This run uses the ASAP7 PDK with modified .lib files. The gates' delay, capacitance and power values were changed, so the results differ from those of the original ASAP7. The other PDK files (.lef, .gds, wire RC) are unchanged.

<file path="src/rtl/writeback_pkg.sv">
// writeback_pkg: shared definitions for the writeback stage.
//   - wselector bit positions (PC redirect, register write, float bank)
//   - register index constants
//   - stage state enum and the commit request record
//   - next_pc helper
package writeback_pkg;

   localparam int unsigned WSEL_PC  = 2;
   localparam int unsigned WSEL_REG = 1;
   localparam int unsigned WSEL_FLT = 0;

   localparam logic [4:0] REG_ZERO = 5'd0;
   localparam logic [4:0] REG_SP   = 5'd29;
   localparam logic [4:0] REG_RA   = 5'd31;

   typedef enum logic {
      StInit,
      StRun
   } wb_state_e;

   typedef struct packed {
      logic [2:0]  wsel;
      logic [31:0] data;
      logic [4:0]  rd;
      logic [31:0] pc;
      logic [31:0] pc_target;
   } wb_req_t;

   // Redirect targets are forced word-aligned; the sequential path wraps mod 2^32.
   function automatic logic [31:0] next_pc(input wb_req_t req);
      if (req.wsel[WSEL_PC]) begin
         return {req.pc_target[31:2], 2'b00};
      end
      return req.pc + 32'd4;
   endfunction

endpackage

</file>
<file path="src/rtl/writeback_regbank.sv">
// regbank: 32 x 32-bit register bank.
//   clk              core clock
//   we/waddr/wdata   synchronous write port; writes to index 0 are dropped
//   raddr_a/rdata_a  asynchronous read port A (index 0 reads zero)
//   raddr_b/rdata_b  asynchronous read port B (index 0 reads zero)
// No reset: the writeback init sweep clears every entry after reset.
module regbank
   import writeback_pkg::*;
(
   input  logic        clk,
   input  logic        we,
   input  logic [4:0]  waddr,
   input  logic [31:0] wdata,
   input  logic [4:0]  raddr_a,
   output logic [31:0] rdata_a,
   input  logic [4:0]  raddr_b,
   output logic [31:0] rdata_b
);

   logic [31:0] mem [32];

   always_ff @(posedge clk) begin
      if (we && (waddr != REG_ZERO)) begin
         mem[waddr] <= wdata;
      end
   end

   assign rdata_a = (raddr_a == REG_ZERO) ? 32'h0 : mem[raddr_a];
   assign rdata_b = (raddr_b == REG_ZERO) ? 32'h0 : mem[raddr_b];

endmodule

</file>
<file path="src/rtl/writeback.sv">
// writeback: final pipeline stage. Commits execute results to the integer or
// float bank, computes the next PC and pulses done. Owns both register banks
// and serves the decode stage's two combinational read ports.
//   clk, rstn                       clock, async active-low reset
//   enable                          execute result valid (one-cycle strobe)
//   wselector[2:0]                  {redirect, reg write, float bank}
//   data, rd, pc, pc_target         commit payload
//   rs_no/fmode1, rt_no/fmode2      read indices and bank selects
//   rs_data, rt_data                combinational read data
//   pc_next                         PC for fetch
//   done                            one-cycle commit acknowledge
//   ready                           high once the init sweep has finished
// Optional feature: define WB_BYPASS_EN to forward a same-cycle register write
// to a matching read port.
module writeback
   import writeback_pkg::*;
#(
   parameter logic [31:0] PC_INIT = 32'h0000_0000,
   parameter logic [31:0] SP_INIT = 32'h003f_fffc
) (
   input  logic        clk,
   input  logic        rstn,
   input  logic        enable,
   input  logic [2:0]  wselector,
   input  logic [31:0] data,
   input  logic [4:0]  rd,
   input  logic [31:0] pc,
   input  logic [31:0] pc_target,
   input  logic [4:0]  rs_no,
   input  logic [4:0]  rt_no,
   input  logic        fmode1,
   input  logic        fmode2,
   output logic [31:0] rs_data,
   output logic [31:0] rt_data,
   output logic [31:0] pc_next,
   output logic        done,
   output logic        ready
);

   wb_state_e   state_q, state_d;
   logic [4:0]  init_idx_q, init_idx_d;
   logic        ready_q, ready_d;
   logic        done_q;
   logic [31:0] pc_next_q;
   logic        pend_q, pend_d;
   wb_req_t     pend_req_q, pend_req_d;

   wb_req_t     in_req;
   wb_req_t     cm_req;
   logic        cm_valid;
   logic        cm_reg_wr;

   logic        int_we, flt_we;
   logic [4:0]  int_waddr, flt_waddr;
   logic [31:0] int_wdata, flt_wdata;
   logic [31:0] int_rs, int_rt, flt_rs, flt_rt;

   assign in_req = '{wsel: wselector, data: data, rd: rd, pc: pc, pc_target: pc_target};

   // Next state and commit selection. A pending request captured during INIT
   // commits first; an enable arriving in that same cycle takes its place in
   // the pending slot so it is not lost.
   always_comb begin
      state_d    = state_q;
      init_idx_d = init_idx_q;
      ready_d    = ready_q;
      pend_d     = pend_q;
      pend_req_d = pend_req_q;
      cm_valid   = 1'b0;
      cm_req     = in_req;
      unique case (state_q)
         StInit: begin
            init_idx_d = init_idx_q + 5'd1;
            if (init_idx_q == REG_RA) begin
               state_d = StRun;
               ready_d = 1'b1;
            end
            if (enable) begin
               pend_d     = 1'b1;
               pend_req_d = in_req;
            end
         end
         StRun: begin
            if (pend_q) begin
               cm_valid = 1'b1;
               cm_req   = pend_req_q;
               pend_d   = enable;
               if (enable) begin
                  pend_req_d = in_req;
               end
            end else if (enable) begin
               cm_valid = 1'b1;
            end
         end
         default: begin
            state_d = StInit;
         end
      endcase
   end

   assign cm_reg_wr = cm_valid && cm_req.wsel[WSEL_REG] && (cm_req.rd != REG_ZERO);

   // Bank write ports: the init sweep owns both banks until RUN.
   always_comb begin
      if (state_q == StInit) begin
         int_we    = 1'b1;
         flt_we    = 1'b1;
         int_waddr = init_idx_q;
         flt_waddr = init_idx_q;
         int_wdata = (init_idx_q == REG_SP) ? SP_INIT : 32'h0;
         flt_wdata = 32'h0;
      end else begin
         int_we    = cm_reg_wr && !cm_req.wsel[WSEL_FLT];
         flt_we    = cm_reg_wr && cm_req.wsel[WSEL_FLT];
         int_waddr = cm_req.rd;
         flt_waddr = cm_req.rd;
         int_wdata = cm_req.data;
         flt_wdata = cm_req.data;
      end
   end

   regbank u_int_bank (
      .clk     (clk),
      .we      (int_we),
      .waddr   (int_waddr),
      .wdata   (int_wdata),
      .raddr_a (rs_no),
      .rdata_a (int_rs),
      .raddr_b (rt_no),
      .rdata_b (int_rt)
   );

   regbank u_flt_bank (
      .clk     (clk),
      .we      (flt_we),
      .waddr   (flt_waddr),
      .wdata   (flt_wdata),
      .raddr_a (rs_no),
      .rdata_a (flt_rs),
      .raddr_b (rt_no),
      .rdata_b (flt_rt)
   );

   always_comb begin
      rs_data = fmode1 ? flt_rs : int_rs;
      rt_data = fmode2 ? flt_rt : int_rt;
`ifdef WB_BYPASS_EN
      if (cm_reg_wr && (cm_req.wsel[WSEL_FLT] == fmode1) && (cm_req.rd == rs_no)) begin
         rs_data = cm_req.data;
      end
      if (cm_reg_wr && (cm_req.wsel[WSEL_FLT] == fmode2) && (cm_req.rd == rt_no)) begin
         rt_data = cm_req.data;
      end
`endif
      // Banks are mid-sweep during INIT, so their contents are not yet valid.
      if (state_q == StInit) begin
         rs_data = 32'h0;
         rt_data = 32'h0;
      end
   end

   always_ff @(posedge clk or negedge rstn) begin
      if (!rstn) begin
         state_q    <= StInit;
         init_idx_q <= 5'd0;
         ready_q    <= 1'b0;
         done_q     <= 1'b0;
         pc_next_q  <= PC_INIT;
         pend_q     <= 1'b0;
         pend_req_q <= '0;
      end else begin
         state_q    <= state_d;
         init_idx_q <= init_idx_d;
         ready_q    <= ready_d;
         done_q     <= cm_valid;
         pend_q     <= pend_d;
         pend_req_q <= pend_req_d;
         if (cm_valid) begin
            pc_next_q <= next_pc(cm_req);
         end
      end
   end

   assign pc_next = pc_next_q;
   assign done    = done_q;
   assign ready   = ready_q;

endmodule

</file>
<file path="config.mk">
export PLATFORM = asap7
export DESIGN_NAME = writeback
export DESIGN_NICKNAME = d
export VERILOG_FILES = /design/src/rtl/writeback_pkg.sv /design/src/rtl/writeback_regbank.sv /design/src/rtl/writeback.sv
export SDC_FILE = /design/constraint.sdc
export NUM_CORES = 2
export LEC_CHECK = 0
export ABC_CLOCK_PERIOD_IN_PS = 420
export BUFFER_PORTS_ARGS = -buffer_cell BUFx3_ASAP7_75t_R
export CELL_PAD_IN_SITES_DETAIL_PLACEMENT = 1
export CELL_PAD_IN_SITES_GLOBAL_PLACEMENT = 1
export CORE_MARGIN = 1
export CORE_UTILIZATION = 30
export CORNER = TC
export DETAILED_ROUTE_END_ITERATION = 10
export HOLD_SLACK_MARGIN = 6.0
export PLACE_DENSITY_LB_ADDON = 0.05
export SLEW_MARGIN = 10
export SYNTH_ARGS = -nofsm -noshare
export SYNTH_HDL_FRONTEND = slang
export SYNTH_HIERARCHICAL = 1
export SYNTH_MINIMUM_KEEP_SIZE = 0
export SYNTH_SLANG_ARGS = --single-unit
export TC_NLDM_LIB_FILES = /design/modified/asap7sc7p5t_AO_RVT_TT_nldm_211120.lib /design/modified/asap7sc7p5t_INVBUF_RVT_TT_nldm_220122.lib /design/modified/asap7sc7p5t_OA_RVT_TT_nldm_211120.lib /design/modified/asap7sc7p5t_SIMPLE_RVT_TT_nldm_211120.lib /design/modified/asap7sc7p5t_SEQ_RVT_TT_nldm_220123.lib
export TNS_END_PERCENT = 10
</file>
<file path="constraint.sdc">
# times in ps, capacitances in fF
create_clock -name clk -period 420 [get_ports clk]
set_input_delay 42 -clock clk [delete_from_list [all_inputs] [get_ports clk]]
set_output_delay 42 -clock clk [all_outputs]
set_load 10 [all_outputs]
</file>
<file path="asap7_excerpts/config.mk">
# Some lines of asap7/config.mk
# A value set with ?= is a default, which the design's own settings replace.
export DONT_USE_CELLS          = *x1p*_ASAP7* *xp*_ASAP7*
export DONT_USE_CELLS          += SDF* ICG*
export IO_PLACER_H             ?= M4
export IO_PLACER_V             ?= M5
export PLACE_DENSITY ?= 0.60
export MIN_ROUTING_LAYER       ?= M2
export MIN_CLK_ROUTING_LAYER   ?= M4
export MAX_ROUTING_LAYER       ?= M7
</file>
<file path="asap7_excerpts/tech.lef">
# Some lines of asap7/lef/asap7_tech_1x_201209.lef
LAYER M2
  TYPE ROUTING ;
  DIRECTION HORIZONTAL ;
  WIDTH 0.018 ;
  PITCH 0.045 0.036 ;
END M2
LAYER M3
  TYPE ROUTING ;
  DIRECTION VERTICAL ;
  PITCH 0.036 ;
  WIDTH 0.018 ;
END M3
LAYER M4
  TYPE ROUTING ;
  DIRECTION HORIZONTAL ;
  PITCH 0.048 ;
  WIDTH 0.024 ;
END M4
LAYER M5
  TYPE ROUTING ;
  DIRECTION VERTICAL ;
  PITCH 0.048 ;
  WIDTH 0.024 ;
END M5
LAYER M6
  TYPE ROUTING ;
  DIRECTION HORIZONTAL ;
  PITCH 0.064 ;
  WIDTH 0.032 ;
END M6
LAYER M7
  TYPE ROUTING ;
  DIRECTION VERTICAL ;
  PITCH 0.064 ;
  WIDTH 0.032 ;
  TYPE ROUTING ;
  DIRECTION VERTICAL ;
END M7
# Some lines of asap7/lef/asap7sc7p5t_28_R_1x_220121a.lef
SITE asap7sc7p5t
  CLASS CORE ;
  SIZE 0.054 BY 0.270 ;
END asap7sc7p5t
</file>
<file path="asap7_excerpts/setRC.tcl">
# Some lines of asap7/setRC.tcl
# Resistance in kohm and capacitance in fF, per um of wire. Final timing uses extracted values instead.
set_layer_rc -layer M2 -resistance 4.62311E-02 -capacitance 1.84542E-01
set_layer_rc -layer M3 -resistance 3.63251E-02 -capacitance 1.53955E-01
set_layer_rc -layer M4 -resistance 2.03083E-02 -capacitance 1.89434E-01
set_layer_rc -layer M5 -resistance 1.93005E-02 -capacitance 1.71593E-01
set_layer_rc -layer M6 -resistance 1.18619E-02 -capacitance 1.76146E-01
set_layer_rc -layer M7 -resistance 1.25311E-02 -capacitance 1.47030E-01
set_wire_rc -signal -resistance 3.23151E-02 -capacitance 1.73323E-01
set_wire_rc -clock -resistance 5.13971E-02 -capacitance 1.44549E-01
</file>
<file path="asap7_excerpts/modified/cells.lib">
/* Modified .lib (not the original ASAP7 values) */
/* Excerpt of the modified library that the flow read. Cells: for some kinds of gate, the type with
   the most total area after synthesis. It also covers part of the worst setup path after layout.
   Some of that path's arcs have their delay table, with only the index points near the path's slews
   and loads. Where several tables fit an arc's edges, the slowest sets its delay; tables that set
   no delay on this path are left out. The other tables are samples, cut to their first index
   points. Units and nominal conditions, the same in each file, are given once. Other cells,
   attributes and tables are omitted. */
/* /design/modified/asap7sc7p5t_AO_RVT_TT_nldm_211120.lib (modified) */
library (asap7sc7p5t_AO_RVT_TT_nldm_211120) {
  delay_model : table_lookup;
  capacitive_load_unit (1,ff);
  leakage_power_unit : "1pW";
  time_unit : "1ps";
  voltage_unit : "1V";
  nom_voltage : 0.7;
  lu_table_template (delay_template_7x7_x1) {
    variable_1 : input_net_transition;
    variable_2 : total_output_net_capacitance;
  }
  power_lut_template (power_template_7x7_x1) {
    variable_1 : input_transition_time;
    variable_2 : total_output_net_capacitance;
  }
  cell (AO21x1_ASAP7_75t_R) {
    area : 0.08748;
    leakage_power () {
      value : 74.0131;
    }
    pin (Y) {
      direction : output;
      function : "(A1 * A2) + (B)";
      timing () {
        related_pin : "B";
        timing_sense : positive_unate;
        timing_type : combinational;
        when : "(!A1 * A2)";
        cell_fall (delay_template_7x7_x1) {
          index_1 ("10, 20");
          index_2 ("0.72, 1.44, 2.88");
          values ( \
            "16.985, 19.3346, 23.3875", \
            "18.9554, 21.2894, 25.349" \
          );
        }
      }
      internal_power () {
        related_pin : "B";
        when : "(!A1 * !A2)";
        rise_power (power_template_7x7_x1) {
          index_1 ("5, 10, 20");
          index_2 ("0.72, 1.44, 2.88");
          values ( \
            "0.0859112, 0.0893571, 0.0921783", \
            "0.0823752, 0.0856264, 0.0885513", \
            "0.0789106, 0.0816507, 0.0853417" \
          );
        }
      }
    }
    pin (A1) {
      direction : input;
      capacitance : 0.461501;
    }
    pin (A2) {
      direction : input;
      capacitance : 0.473117;
    }
    pin (B) {
      direction : input;
      capacitance : 0.473712;
    }
  }
}
/* /design/modified/asap7sc7p5t_INVBUF_RVT_TT_nldm_220122.lib (modified) */
library (asap7sc7p5t_INVBUF_RVT_TT_nldm_211120) {
  lu_table_template (delay_template_7x7_x1) {
    variable_1 : input_net_transition;
    variable_2 : total_output_net_capacitance;
  }
  cell (BUFx16f_ASAP7_75t_R) {
    area : 0.32076;
    pin (Y) {
      direction : output;
      function : "A";
      timing () {
        related_pin : "A";
        timing_sense : positive_unate;
        timing_type : combinational;
        cell_rise (delay_template_7x7_x1) {
          index_1 ("5, 10");
          index_2 ("11.52, 23.04");
          values ( \
            "17.4513, 20.9021", \
            "19.0294, 22.4078" \
          );
        }
      }
    }
    pin (A) {
      direction : input;
      capacitance : 2.66973;
    }
  }
  cell (BUFx2_ASAP7_75t_R) {
    area : 0.0729;
    leakage_power () {
      value : 158.254;
    }
    pin (Y) {
      direction : output;
      function : "A";
    }
    pin (A) {
      direction : input;
      capacitance : 0.609078;
    }
  }
  cell (BUFx6f_ASAP7_75t_R) {
    area : 0.1458;
    pin (Y) {
      direction : output;
      function : "A";
      timing () {
        related_pin : "A";
        timing_sense : positive_unate;
        timing_type : combinational;
        cell_fall (delay_template_7x7_x1) {
          index_1 ("10, 20");
          index_2 ("5.76, 11.52");
          values ( \
            "18.1419, 21.5703", \
            "21.3658, 24.7945" \
          );
        }
      }
    }
    pin (A) {
      direction : input;
      capacitance : 1.37127;
    }
  }
  cell (INVx1_ASAP7_75t_R) {
    area : 0.04374;
    leakage_power () {
      value : 62.9253;
    }
    pin (Y) {
      direction : output;
      function : "!A";
      timing () {
        related_pin : "A";
        timing_sense : negative_unate;
        timing_type : combinational;
        cell_rise (delay_template_7x7_x1) {
          index_1 ("5, 10, 20");
          index_2 ("0.72, 1.44, 2.88");
          values ( \
            "6.35458, 9.05395, 14.3295", \
            "8.00341, 10.6866, 15.9279", \
            "10.6657, 14.0471, 19.4714" \
          );
        }
      }
    }
    pin (A) {
      direction : input;
      capacitance : 0.657124;
    }
  }
}
/* /design/modified/asap7sc7p5t_OA_RVT_TT_nldm_211120.lib (modified) */
library (asap7sc7p5t_OA_RVT_TT_nldm_211120) {
  lu_table_template (delay_template_7x7_x1) {
    variable_1 : input_net_transition;
    variable_2 : total_output_net_capacitance;
  }
  power_lut_template (power_template_7x7_x1) {
    variable_1 : input_transition_time;
    variable_2 : total_output_net_capacitance;
  }
  cell (OA211x2_ASAP7_75t_R) {
    area : 0.11664;
    leakage_power () {
      value : 131.51;
    }
    pin (Y) {
      direction : output;
      function : "(A1 * B * C) + (A2 * B * C)";
      timing () {
        related_pin : "B";
        timing_sense : positive_unate;
        timing_type : combinational;
        when : "(A1 * A2 * C)";
        cell_fall (delay_template_7x7_x1) {
          index_1 ("20, 40, 80");
          index_2 ("5.76, 11.52, 23.04");
          values ( \
            "49.0747, 59.4664, 78.3937", \
            "56.4367, 66.8452, 85.7772", \
            "70.0291, 80.4768, 99.4163" \
          );
        }
      }
      internal_power () {
        related_pin : "C";
        when : "(!A1 * A2 * B)";
        rise_power (power_template_7x7_x1) {
          index_1 ("5, 10");
          index_2 ("1.44, 2.88");
          values ( \
            "0.275501, 0.28455", \
            "0.272615, 0.281869" \
          );
        }
      }
    }
    pin (A1) {
      direction : input;
      capacitance : 0.458806;
    }
    pin (A2) {
      direction : input;
      capacitance : 0.485894;
    }
    pin (B) {
      direction : input;
      capacitance : 0.370183;
    }
    pin (C) {
      direction : input;
      capacitance : 0.380187;
    }
  }
}
/* /design/modified/asap7sc7p5t_SIMPLE_RVT_TT_nldm_211120.lib (modified) */
library (asap7sc7p5t_SIMPLE_RVT_TT_nldm_211120) {
  lu_table_template (delay_template_7x7_x1) {
    variable_1 : input_net_transition;
    variable_2 : total_output_net_capacitance;
  }
  cell (AND2x2_ASAP7_75t_R) {
    area : 0.08748;
    leakage_power () {
      value : 92.8673;
    }
    pin (Y) {
      direction : output;
      function : "(A * B)";
    }
    pin (A) {
      direction : input;
      capacitance : 0.410827;
    }
    pin (B) {
      direction : input;
      capacitance : 0.447374;
    }
  }
  cell (AND2x4_ASAP7_75t_R) {
    area : 0.1458;
    pin (Y) {
      direction : output;
      function : "(A * B)";
      timing () {
        related_pin : "B";
        timing_sense : positive_unate;
        timing_type : combinational;
        cell_fall (delay_template_7x7_x1) {
          index_1 ("10, 20, 40");
          index_2 ("2.88, 5.76");
          values ( \
            "24.7418, 28.5429", \
            "29.2458, 33.0387", \
            "37.0893, 40.9608" \
          );
        }
      }
    }
    pin (A) {
      direction : input;
      capacitance : 0.869397;
    }
    pin (B) {
      direction : input;
      capacitance : 0.838454;
    }
  }
  cell (MAJx2_ASAP7_75t_R) {
    area : 0.13122;
    leakage_power () {
      value : 133.716;
    }
    pin (Y) {
      direction : output;
      function : "(A * B) + (A * C) + (B * C)";
      timing () {
        related_pin : "A";
        timing_sense : positive_unate;
        timing_type : combinational;
        cell_rise (delay_template_7x7_x1) {
          index_1 ("5, 10, 20");
          index_2 ("1.44, 2.88");
          values ( \
            "24.2052, 28.5004", \
            "25.8529, 30.1395", \
            "29.4659, 33.7358" \
          );
        }
      }
    }
    pin (A) {
      direction : input;
      capacitance : 0.60957;
    }
    pin (B) {
      direction : input;
      capacitance : 1.15026;
    }
    pin (C) {
      direction : input;
      capacitance : 0.97819;
    }
  }
  cell (NAND2x1_ASAP7_75t_R) {
    area : 0.08748;
    leakage_power () {
      value : 105.833;
    }
    pin (Y) {
      direction : output;
      function : "(!A) + (!B)";
      timing () {
        related_pin : "B";
        timing_sense : negative_unate;
        timing_type : combinational;
        cell_fall (delay_template_7x7_x1) {
          index_1 ("5, 10");
          index_2 ("0.72, 1.44");
          values ( \
            "5.21784, 6.92782", \
            "6.51498, 8.2196" \
          );
        }
      }
    }
    pin (A) {
      direction : input;
      capacitance : 0.841656;
    }
    pin (B) {
      direction : input;
      capacitance : 0.841781;
    }
  }
  cell (NOR2x1_ASAP7_75t_R) {
    area : 0.08748;
    leakage_power () {
      value : 67.2915;
    }
    pin (Y) {
      direction : output;
      function : "(!A * !B)";
      timing () {
        related_pin : "A";
        timing_sense : negative_unate;
        timing_type : combinational;
        cell_rise (delay_template_7x7_x1) {
          index_1 ("5, 10, 20");
          index_2 ("0.72, 1.44, 2.88");
          values ( \
            "6.93212, 9.02769, 13.156", \
            "8.05518, 10.1673, 14.3171", \
            "9.83828, 12.1885, 16.3605" \
          );
        }
      }
    }
    pin (A) {
      direction : input;
      capacitance : 0.921251;
    }
    pin (B) {
      direction : input;
      capacitance : 0.935806;
    }
  }
  cell (OR3x1_ASAP7_75t_R) {
    area : 0.08748;
    leakage_power () {
      value : 64.2112;
    }
    pin (Y) {
      direction : output;
      function : "(A) + (B) + (C)";
    }
    pin (A) {
      direction : input;
      capacitance : 0.550103;
    }
    pin (B) {
      direction : input;
      capacitance : 0.514348;
    }
    pin (C) {
      direction : input;
      capacitance : 0.514614;
    }
  }
  cell (OR5x1_ASAP7_75t_R) {
    area : 0.11664;
    pin (Y) {
      direction : output;
      function : "(A) + (B) + (C) + (D) + (E)";
      timing () {
        related_pin : "E";
        timing_sense : positive_unate;
        timing_type : combinational;
        cell_fall (delay_template_7x7_x1) {
          index_1 ("5, 10, 20, 40");
          index_2 ("0.72, 1.44");
          values ( \
            "44.5196, 48.9861", \
            "45.5995, 50.03", \
            "47.4465, 51.8821", \
            "50.6125, 55.0615" \
          );
        }
      }
    }
    pin (A) {
      direction : input;
      capacitance : 0.480495;
    }
    pin (B) {
      direction : input;
      capacitance : 0.43679;
    }
    pin (C) {
      direction : input;
      capacitance : 0.435246;
    }
    pin (D) {
      direction : input;
      capacitance : 0.435831;
    }
    pin (E) {
      direction : input;
      capacitance : 0.470528;
    }
  }
  cell (TIEHIx1_ASAP7_75t_R) {
    area : 0.04374;
    leakage_power () {
      value : 0.955748;
    }
    pin (H) {
      direction : output;
      function : "1";
    }
  }
  cell (XNOR2x2_ASAP7_75t_R) {
    area : 0.16038;
    leakage_power () {
      value : 170.307;
    }
    pin (Y) {
      direction : output;
      function : "(A * B) + (!A * !B)";
      timing () {
        related_pin : "A";
        timing_sense : positive_unate;
        timing_type : combinational;
        when : "B";
        cell_rise (delay_template_7x7_x1) {
          index_1 ("5, 10");
          index_2 ("1.44, 2.88, 5.76");
          values ( \
            "16.7581, 19.5862, 24.4431", \
            "17.6417, 20.4695, 25.3273" \
          );
        }
      }
    }
    pin (A) {
      direction : input;
      capacitance : 0.807304;
    }
    pin (B) {
      direction : input;
      capacitance : 0.780489;
    }
  }
}
/* /design/modified/asap7sc7p5t_SEQ_RVT_TT_nldm_220123.lib (modified) */
library (asap7sc7p5t_SEQ_RVT_TT_nldm_220123) {
  lu_table_template (delay_template_7x7) {
    variable_1 : input_net_transition;
    variable_2 : total_output_net_capacitance;
  }
  power_lut_template (passive_power_template_7x1) {
    variable_1 : input_transition_time;
  }
  cell (DFFHQNx1_ASAP7_75t_R) {
    area : 0.2916;
    leakage_power () {
      value : 206.763;
    }
    pin (QN) {
      direction : output;
      function : "IQN";
      timing () {
        related_pin : "CLK";
        timing_sense : non_unate;
        timing_type : rising_edge;
        cell_rise (delay_template_7x7) {
          index_1 ("5, 10, 20");
          index_2 ("0.72, 1.44, 2.88");
          values ( \
            "35.6331, 39.3365, 45.3681", \
            "36.9446, 40.6522, 46.6851", \
            "39.4209, 43.1295, 49.1618" \
          );
        }
      }
    }
    pin (CLK) {
      direction : input;
      capacitance : 0.493725;
      internal_power () {
        when : "(!D * !QN)";
        fall_power (passive_power_template_7x1) {
          index_1 ("5, 10");
          values ( \
            "0.568099, 0.564701" \
          );
        }
      }
    }
    pin (D) {
      direction : input;
      capacitance : 0.581175;
    }
    ff (IQN,IQNN) {
      clocked_on : "CLK";
      next_state : "!D";
    }
  }
}
</file>
Results with the modified .lib:
# == Word level (Yosys, flattened, before mapping) ==
# Memory sizes are Yosys's and may differ from the RTL's.
# Cells that the tools add are included.
# classes
addsub,2
n_eq_ne,4
n_mux,35
bitwise_logic,1
reduce_logical,12
# op_table
cell,n
$mux W104,4
$mux W32,12
$pmux W104 S2,1
$add A32 B3 Y32 const B,1
$mux W22,1
$mux W1,15
$eq A5 B5 Y1 const B,2
$logic_not A5 Y1,2
$reduce_bool A5 Y1,2
$logic_and A1 B1 Y1,6
$add A5 B1 Y5 const B,1
$mux W5,1
$ne A2 B1 Y1 const B,1
$ne A2 B2 Y1 const B,1
$pmux W1 S2,1
$reduce_and A2 Y1,1
$logic_not A1 Y1,1
$not A1 Y1,1
# totals
register_bits,145
mem_bits_rw,2048
in_bits,119
output_inout_bits,98
elab_cells,67
n_memories,2
# memory_table
memory,depth,width,rd,rd_clocked_by_memory_dff,write_ports,line,text
u_flt_bank.mem,32,32,2,0,1,writeback_regbank.sv:20,logic [31:0] mem [32];
u_int_bank.mem,32,32,2,0,1,writeback_regbank.sv:20,

# == Logic depth before layout (Yosys ltp) ==
# depth
depth_word,10
ltp_mapped,16
ltp_nobuf,10

# == Modules after synthesis ==
# Netlist, hierarchy kept.
# by_module_without_submodules
module,n_inst,cells_per_inst,area_per_inst_um2,seq_area_each_um2
regbank,2,7054,836.280,289.267
writeback,1,1224,151.005,54.208

# == Worst setup path after synthesis ==
# No wires, ideal clock.
# synth_timing
path_type,register to register
start,register pend_q
end,memory u_flt_bank.mem[8][10]
setup_time_ps,13.2
arrival_time_ps,466.1
required_ps,406.8
path_slack_ps,-59.3
path_stages_with_launch,17
path_buffers,8
period_less_slack_ps,479.3
path_cell_list,DFFASRHQNx1 > BUFx6f > BUFx3 > BUFx3 > BUFx2 > BUFx2 > NAND2x1 > OA211x2 > AOI21x1 > INVx1 > AND3x1 > BUFx2 > OR5x1 > BUFx2 > BUFx3 > NAND2x1 > OA21x2
# synth_via
elab_cells_between_ends,15
cone_classes,mux (9); reduce/logical (6)
# synth_rtl
element,line,text
from (decl),writeback.sv:45,"logic pend_q, pend_d;"
from (signal assigned),writeback.sv:176,pend_q <= pend_d;
$mux W104 *,writeback.sv:84,if (pend_q) begin
$mux W104 *,writeback.sv:71,unique case (state_q)
$mux W5 *,writeback.sv:105,if (state_q == StInit) begin
net flt_waddr[4],writeback.sv:54,"logic [4:0] int_waddr, flt_waddr;"
$reduce_bool A5 Y1,writeback_regbank.sv:23,if (we && (waddr != REG_ZERO)) begin
$logic_and A1 B1 Y1,writeback_regbank.sv:23,
$mux W1,writeback_regbank.sv:23,
$mux W1 (not written as such),writeback_regbank.sv:24,mem[waddr] <= wdata;
to (decl),writeback_regbank.sv:20,
# Mark *: on every way through the listed nets, which the timed path passes. The rest lies on a longest branch.

# == Worst setup path after layout ==
# layout_timing
start,input port rt_no[0]
end,output port rt_data[17]
# layout_via
elab_chain_len,4
elab_cells_between_ends,7
cone_classes,mux (4); reduce/logical (1); memory (2)
# layout_rtl
element,line,text
from (decl),writeback.sv:30,"input logic [4:0] rt_no,"
$mem_v2 Z32 W32 / $logic_not A5 Y1 (equally long branches),--,
$mux W32 *,writeback_regbank.sv:29,assign rdata_b = (raddr_b == REG_ZERO) ? 32'h0 : mem[raddr_b];
net flt_rt[17],writeback.sv:56,"logic [31:0] int_rs, int_rt, flt_rs, flt_rt;"
$mux W32 *,writeback.sv:146,rt_data = fmode2 ? flt_rt : int_rt;
$mux W32 *,writeback.sv:156,if (state_q == StInit) begin
to (decl),writeback.sv:34,"output logic [31:0] rt_data,"
# Marked as above.

# == Cells and area after synthesis, for the excerpt's cell types ==
# synth_cells_by_type
cell,n,total_area_um2
DFFHQNx1,1984,578.534
AO21x1,2505,219.137
OA211x2,1504,175.427
NAND2x1,1806,157.989
NOR2x1,1801,157.551
BUFx2,1495,108.986
OR3x1,629,55.025
INVx1,1089,47.633
AND2x2,436,38.141
OR5x1,30,3.499
BUFx6f,13,1.895
XNOR2x2,8,1.283
MAJx2,1,0.131
TIEHIx1,1,0.044
types not in the excerpt (32),2030,278.288
all cells,15332,1823.564

# == Cell delays on the worst setup path of the routed design ==
# Loads are pin plus wire capacitance. Wire resistance can move a delay away from a plain table lookup.
# layout_path_start
path_type,input to output
port_arrival_ps,42.0
# layout_path_arcs
cell,pins,edges,wire_delay_in_ps,in_slew_ps,fanout,load_cap_fF,arc_delay_ps
BUFx16f,A -> Y,rise -> rise,0.2,0.8,7,22.18,14.2
BUFx12f,A -> Y,rise -> rise,14.1,49.6,4,14.40,24.5
BUFx12f,A -> Y,rise -> rise,10.9,37.6,6,12.32,23.1
BUFx12f,A -> Y,rise -> rise,5.8,23.3,19,26.05,20.4
BUFx12f,A -> Y,rise -> rise,16.3,55.3,5,5.69,25.0
NAND2x1,B -> Y,rise -> fall,0.4,10.0,1,0.48,5.9
OA211x2,C -> Y,fall -> fall,0.0,6.7,1,0.83,34.8
OR5x1,E -> Y,fall -> fall,0.1,12.9,1,1.29,49.5
OA211x2,B -> Y,fall -> fall,0.3,20.1,1,6.29,48.7
AND2x4,B -> Y,fall -> fall,3.8,34.8,1,2.70,34.6
AO21x1,B -> Y,fall -> fall,0.9,13.6,1,1.51,20.2
AND2x4,B -> Y,fall -> fall,0.3,12.6,1,2.08,24.8
BUFx6f,A -> Y,fall -> fall,0.3,14.5,1,11.02,21.1
# layout_capture
arrival_time_ps,445.0
required_ps,378.0
path_slack_ps,-67.0

Results with the modified .lib:
==> flow_metrics.tcl <==
set metrics [dict create \
    root_buffer "BUFx16f" \
    slew_viol_final 0 \
    grt_max_degree 97 \
    holdWs_ps 42.5 \
    ys_warn_count 36 \
    htreeDepth 4 \
    path_clk_slew_ps 20 \
    core_area_sq_mm 0.00606 \
    synth_top_flop_cell "DFFHQNx1" \
    first_iter_violations 3842 \
    synth_compound_area_share_pct 30.7 \
    violations "negative setup slack" \
    place_area_sq_mm 0.00191 \
    setup_ws_ps -67.0 \
    drc 0 \
    min_period_ps 487 \
    avgSynthCellArea_sq_um 0.119 \
    leakagePower_nw 1890 \
    crit_required_ps 378 \
    ios 217 \
    yosys.area_share.simple_pct 25.0 \
    synthArstFlopShare_pct 6.72 \
    synth_cells 15300 \
    detail-route-antenna-nets 0 \
    synth_adder_area_share_pct 0.00720 \
    fmax_mhz 2050 \
    die_y_um 80.0 \
    finish.instance_area_sq_mm 0.00210 \
    power.density_mw_per_mm2 7670 \
    drt-total-wl_mm 80.9 \
    final.fill_count 34600 \
    power_w 0.0161 \
    slew_headroom_pct 27.3 \
    grt_pass1_wl_mm 105 \
    arrival_ps 445 \
    slowest_delay_ps 50 \
    num_vias 157000 \
    syn_area_sq_mm 0.00182 \
    setup_viol_count_final 364 \
    worst_path_most_repeated_cell "BUFx12f" \
    area_delta_synth_final_pct 15.4 \
    io_buffers 214 \
    grt_overflow_total 0 \
    first_global_vias 136000 \
    cp_slowest_cell "OR5x1" \
    crit_fanout 19 \
    die_area_sq_mm 0.00639 \
    cts_buffer_depth 4 \
    start_util_pct 30.1 \
    vias_per_cell 8.85 \
    status "finished, violations left" \
    num_rows 288 \
    drv_cap 0 \
    min_period_over_period_pct 116 \
    synth_cell_type_count 46 \
    synth_comb_area_leader "compound AO/OA/AOI/OAI gates" \
    endpoint_kind "output pin" \
    post-route-util_pct 34.7 \
    critPathLaunchType "input port" \
    crit_path_cell_trace "BUFx16f > BUFx12f > BUFx12f > BUFx12f > BUFx12f > NAND2x1 > OA211x2 > OR5x1 > OA211x2 > AND2x4 > AO21x1 > AND2x4 > BUFx6f" \
    wl_per_cell_um 4.56 \
    cts_buffers 136 \
    synth_xor_area_share_pct 0.106 \
    rsz0062_at_grt "true" \
    nNetsFinal 16800 \
    fp.dieW_um 80.0 \
    hold_viol_final 0 \
    n_antenna_cell 0 \
    synth-seq-cells 2127 \
    hp-class "input port to flip-flop" \
    globalplace.congestion 0.604 \
    first_pass_iters 6 \
    dp_hpwl_mm 56.9 \
    irDropWorstVdd_uv 4360 \
    cts_tree "built" \
    grtUsageTotal_pct 14.3 \
    layout-drive-gt1-share_pct 35.0 \
    synth_seq_area_share_pct 34.7 \
    final_cell_mix "AO21x1, DFFHQNx1, NAND2x1, NOR2x1, OA211x2" \
    fin_skew_ps 15.5 \
    clock_latency_ps 127 \
    cts_sinks 2127 \
    critPathKind "input port to output pin" \
    tightest_slew_ps 233 \
    final_common_cell "AO21x1" \
]
-- final cells by class --
type                       instances  area (sq um)  share of cell area (%)
timing repair buffer            2692           284                    13.5
clock inverter                    29          3.40                   0.161
tie                              143          6.25                   0.297
clock buffer                     211          70.9                    3.37
sequential                      2127           633                    30.1
multi-input combinational      10500          1030                    48.8
tap                             1011          29.5                    1.40
inverter                        1098          49.0                    2.33
-- Yosys cell counts (35+ instances only) --
master / number / area [sq um]
AND2x2: 436 / 38.1
AOI21x1: 63 / 7.35
OA222x2: 54 / 9.45
OA21x2: 557 / 56.8
AO32x1: 112 / 13.1
BUFx2: 1495 / 109
DFFASRHQNx1: 143 / 54.2
OR2x2: 114 / 9.97
NAND2x1: 1806 / 158
AOI211x1: 86 / 15.0
AND3x1: 327 / 28.6
NOR2x1: 1801 / 158
DFFHQNx1: 1984 / 579
AOI221x1: 35 / 7.14
OR3x1: 629 / 55.0
BUFx3: 129 / 11.3
INVx1: 1089 / 47.6
AO21x1: 2505 / 219
OA211x2: 1504 / 175
OA31x2: 86 / 18.8
AO221x1: 131 / 19.1
-- where the power goes --
part | internal [W] | switching (W) | total, W | leakage [nW]
Clock | 0.00356 | 0.00255 | 0.00611 | 135
Sequential | 0.00631 | 0.000230 | 0.00654 | 415
Combinational | 0.00182 | 0.00167 | 0.00349 | 1340
Total | 0.0117 | 0.00444 | 0.0161 | 1890
-- flip-flops by register name (all words and copies together), names as in the netlist --
| name | cells |
|---|---|
| pend_req_q | 102 |
| done | 1 |
| state_q | 1 |
| u_int_bank/mem | 992 |
| ready | 1 |
| init_idx_q | 5 |
| u_flt_bank/mem | 992 |
| pend_q | 1 |
| pc_next | 32 |
-- critical path: cells and delay by family --
family                 cells  cell delay, ps
AND/OR/NAND/NOR            4             115
buffers and inverters      6             128
AO/OA/AOI/OAI              3             104
-- through the flow --
stage | std cells | setup WS [ps] | TNS [ps]
2_1_floorplan | 15500 | -6.20 | -1216
3_3_place_gp | 16400 | -90.7 | -4890
3_5_place_dp | 16400 | -85.8 | -5217
4_1_cts | 17600 | -103 | -6028
5_1_grt | 17800 | -84.1 | -6315
6_report | 17800 | -67.0 | -5202
-- repair_timing --
action	4_1_cts	5_1_grt
hold buffers	785	0
endpoints found under the hold margin	728	0
setup endpoints to repair	605	891
setup buffers	127	157
pin swaps	107	173
gates resized for setup	278	369
gates cloned	0	34
-- path summary, 6_finish.rpt --
path	cells after the start	slack [ps]	startpoint	to
setup reg to reg	13	-32	pend_q$_DFFE_PN0P_	u_flt_bank/mem[8][4]$_DFFE_PP_
hold reg to reg	1	44	ready$_DFFE_PN0P_	ready$_DFFE_PN0P_
min in group asynchronous	8	49	rstn	pend_req_q[100]$_DFFE_PN0P_
setup / recovery	13	-67	rt_no[0]	rt_data[17]
hold / removal	9	42	pc[4]	pend_req_q[36]$_DFFE_PN0P_
max in group asynchronous	8	309	rstn	pend_req_q[50]$_DFFE_PN0P_
-- metal layers --
layer	wire, um	vias up	GRT usage, %
M1	-	54700	-
M5	2370	0	2.79
M3	41100	8393	31.1
M6	0	0	0
M4	5670	848	2.88
M2	31800	93200	32.0
M7	0	-	0
-- logic make-up after synthesis --
logic type,after synthesis
compound gates,5248
simple gates,5192
buf+inv,2751
flops,2127
xor+xnor,12
fa+ha+maj,1
other cells,1
Power figures use the tool's default switching activity.
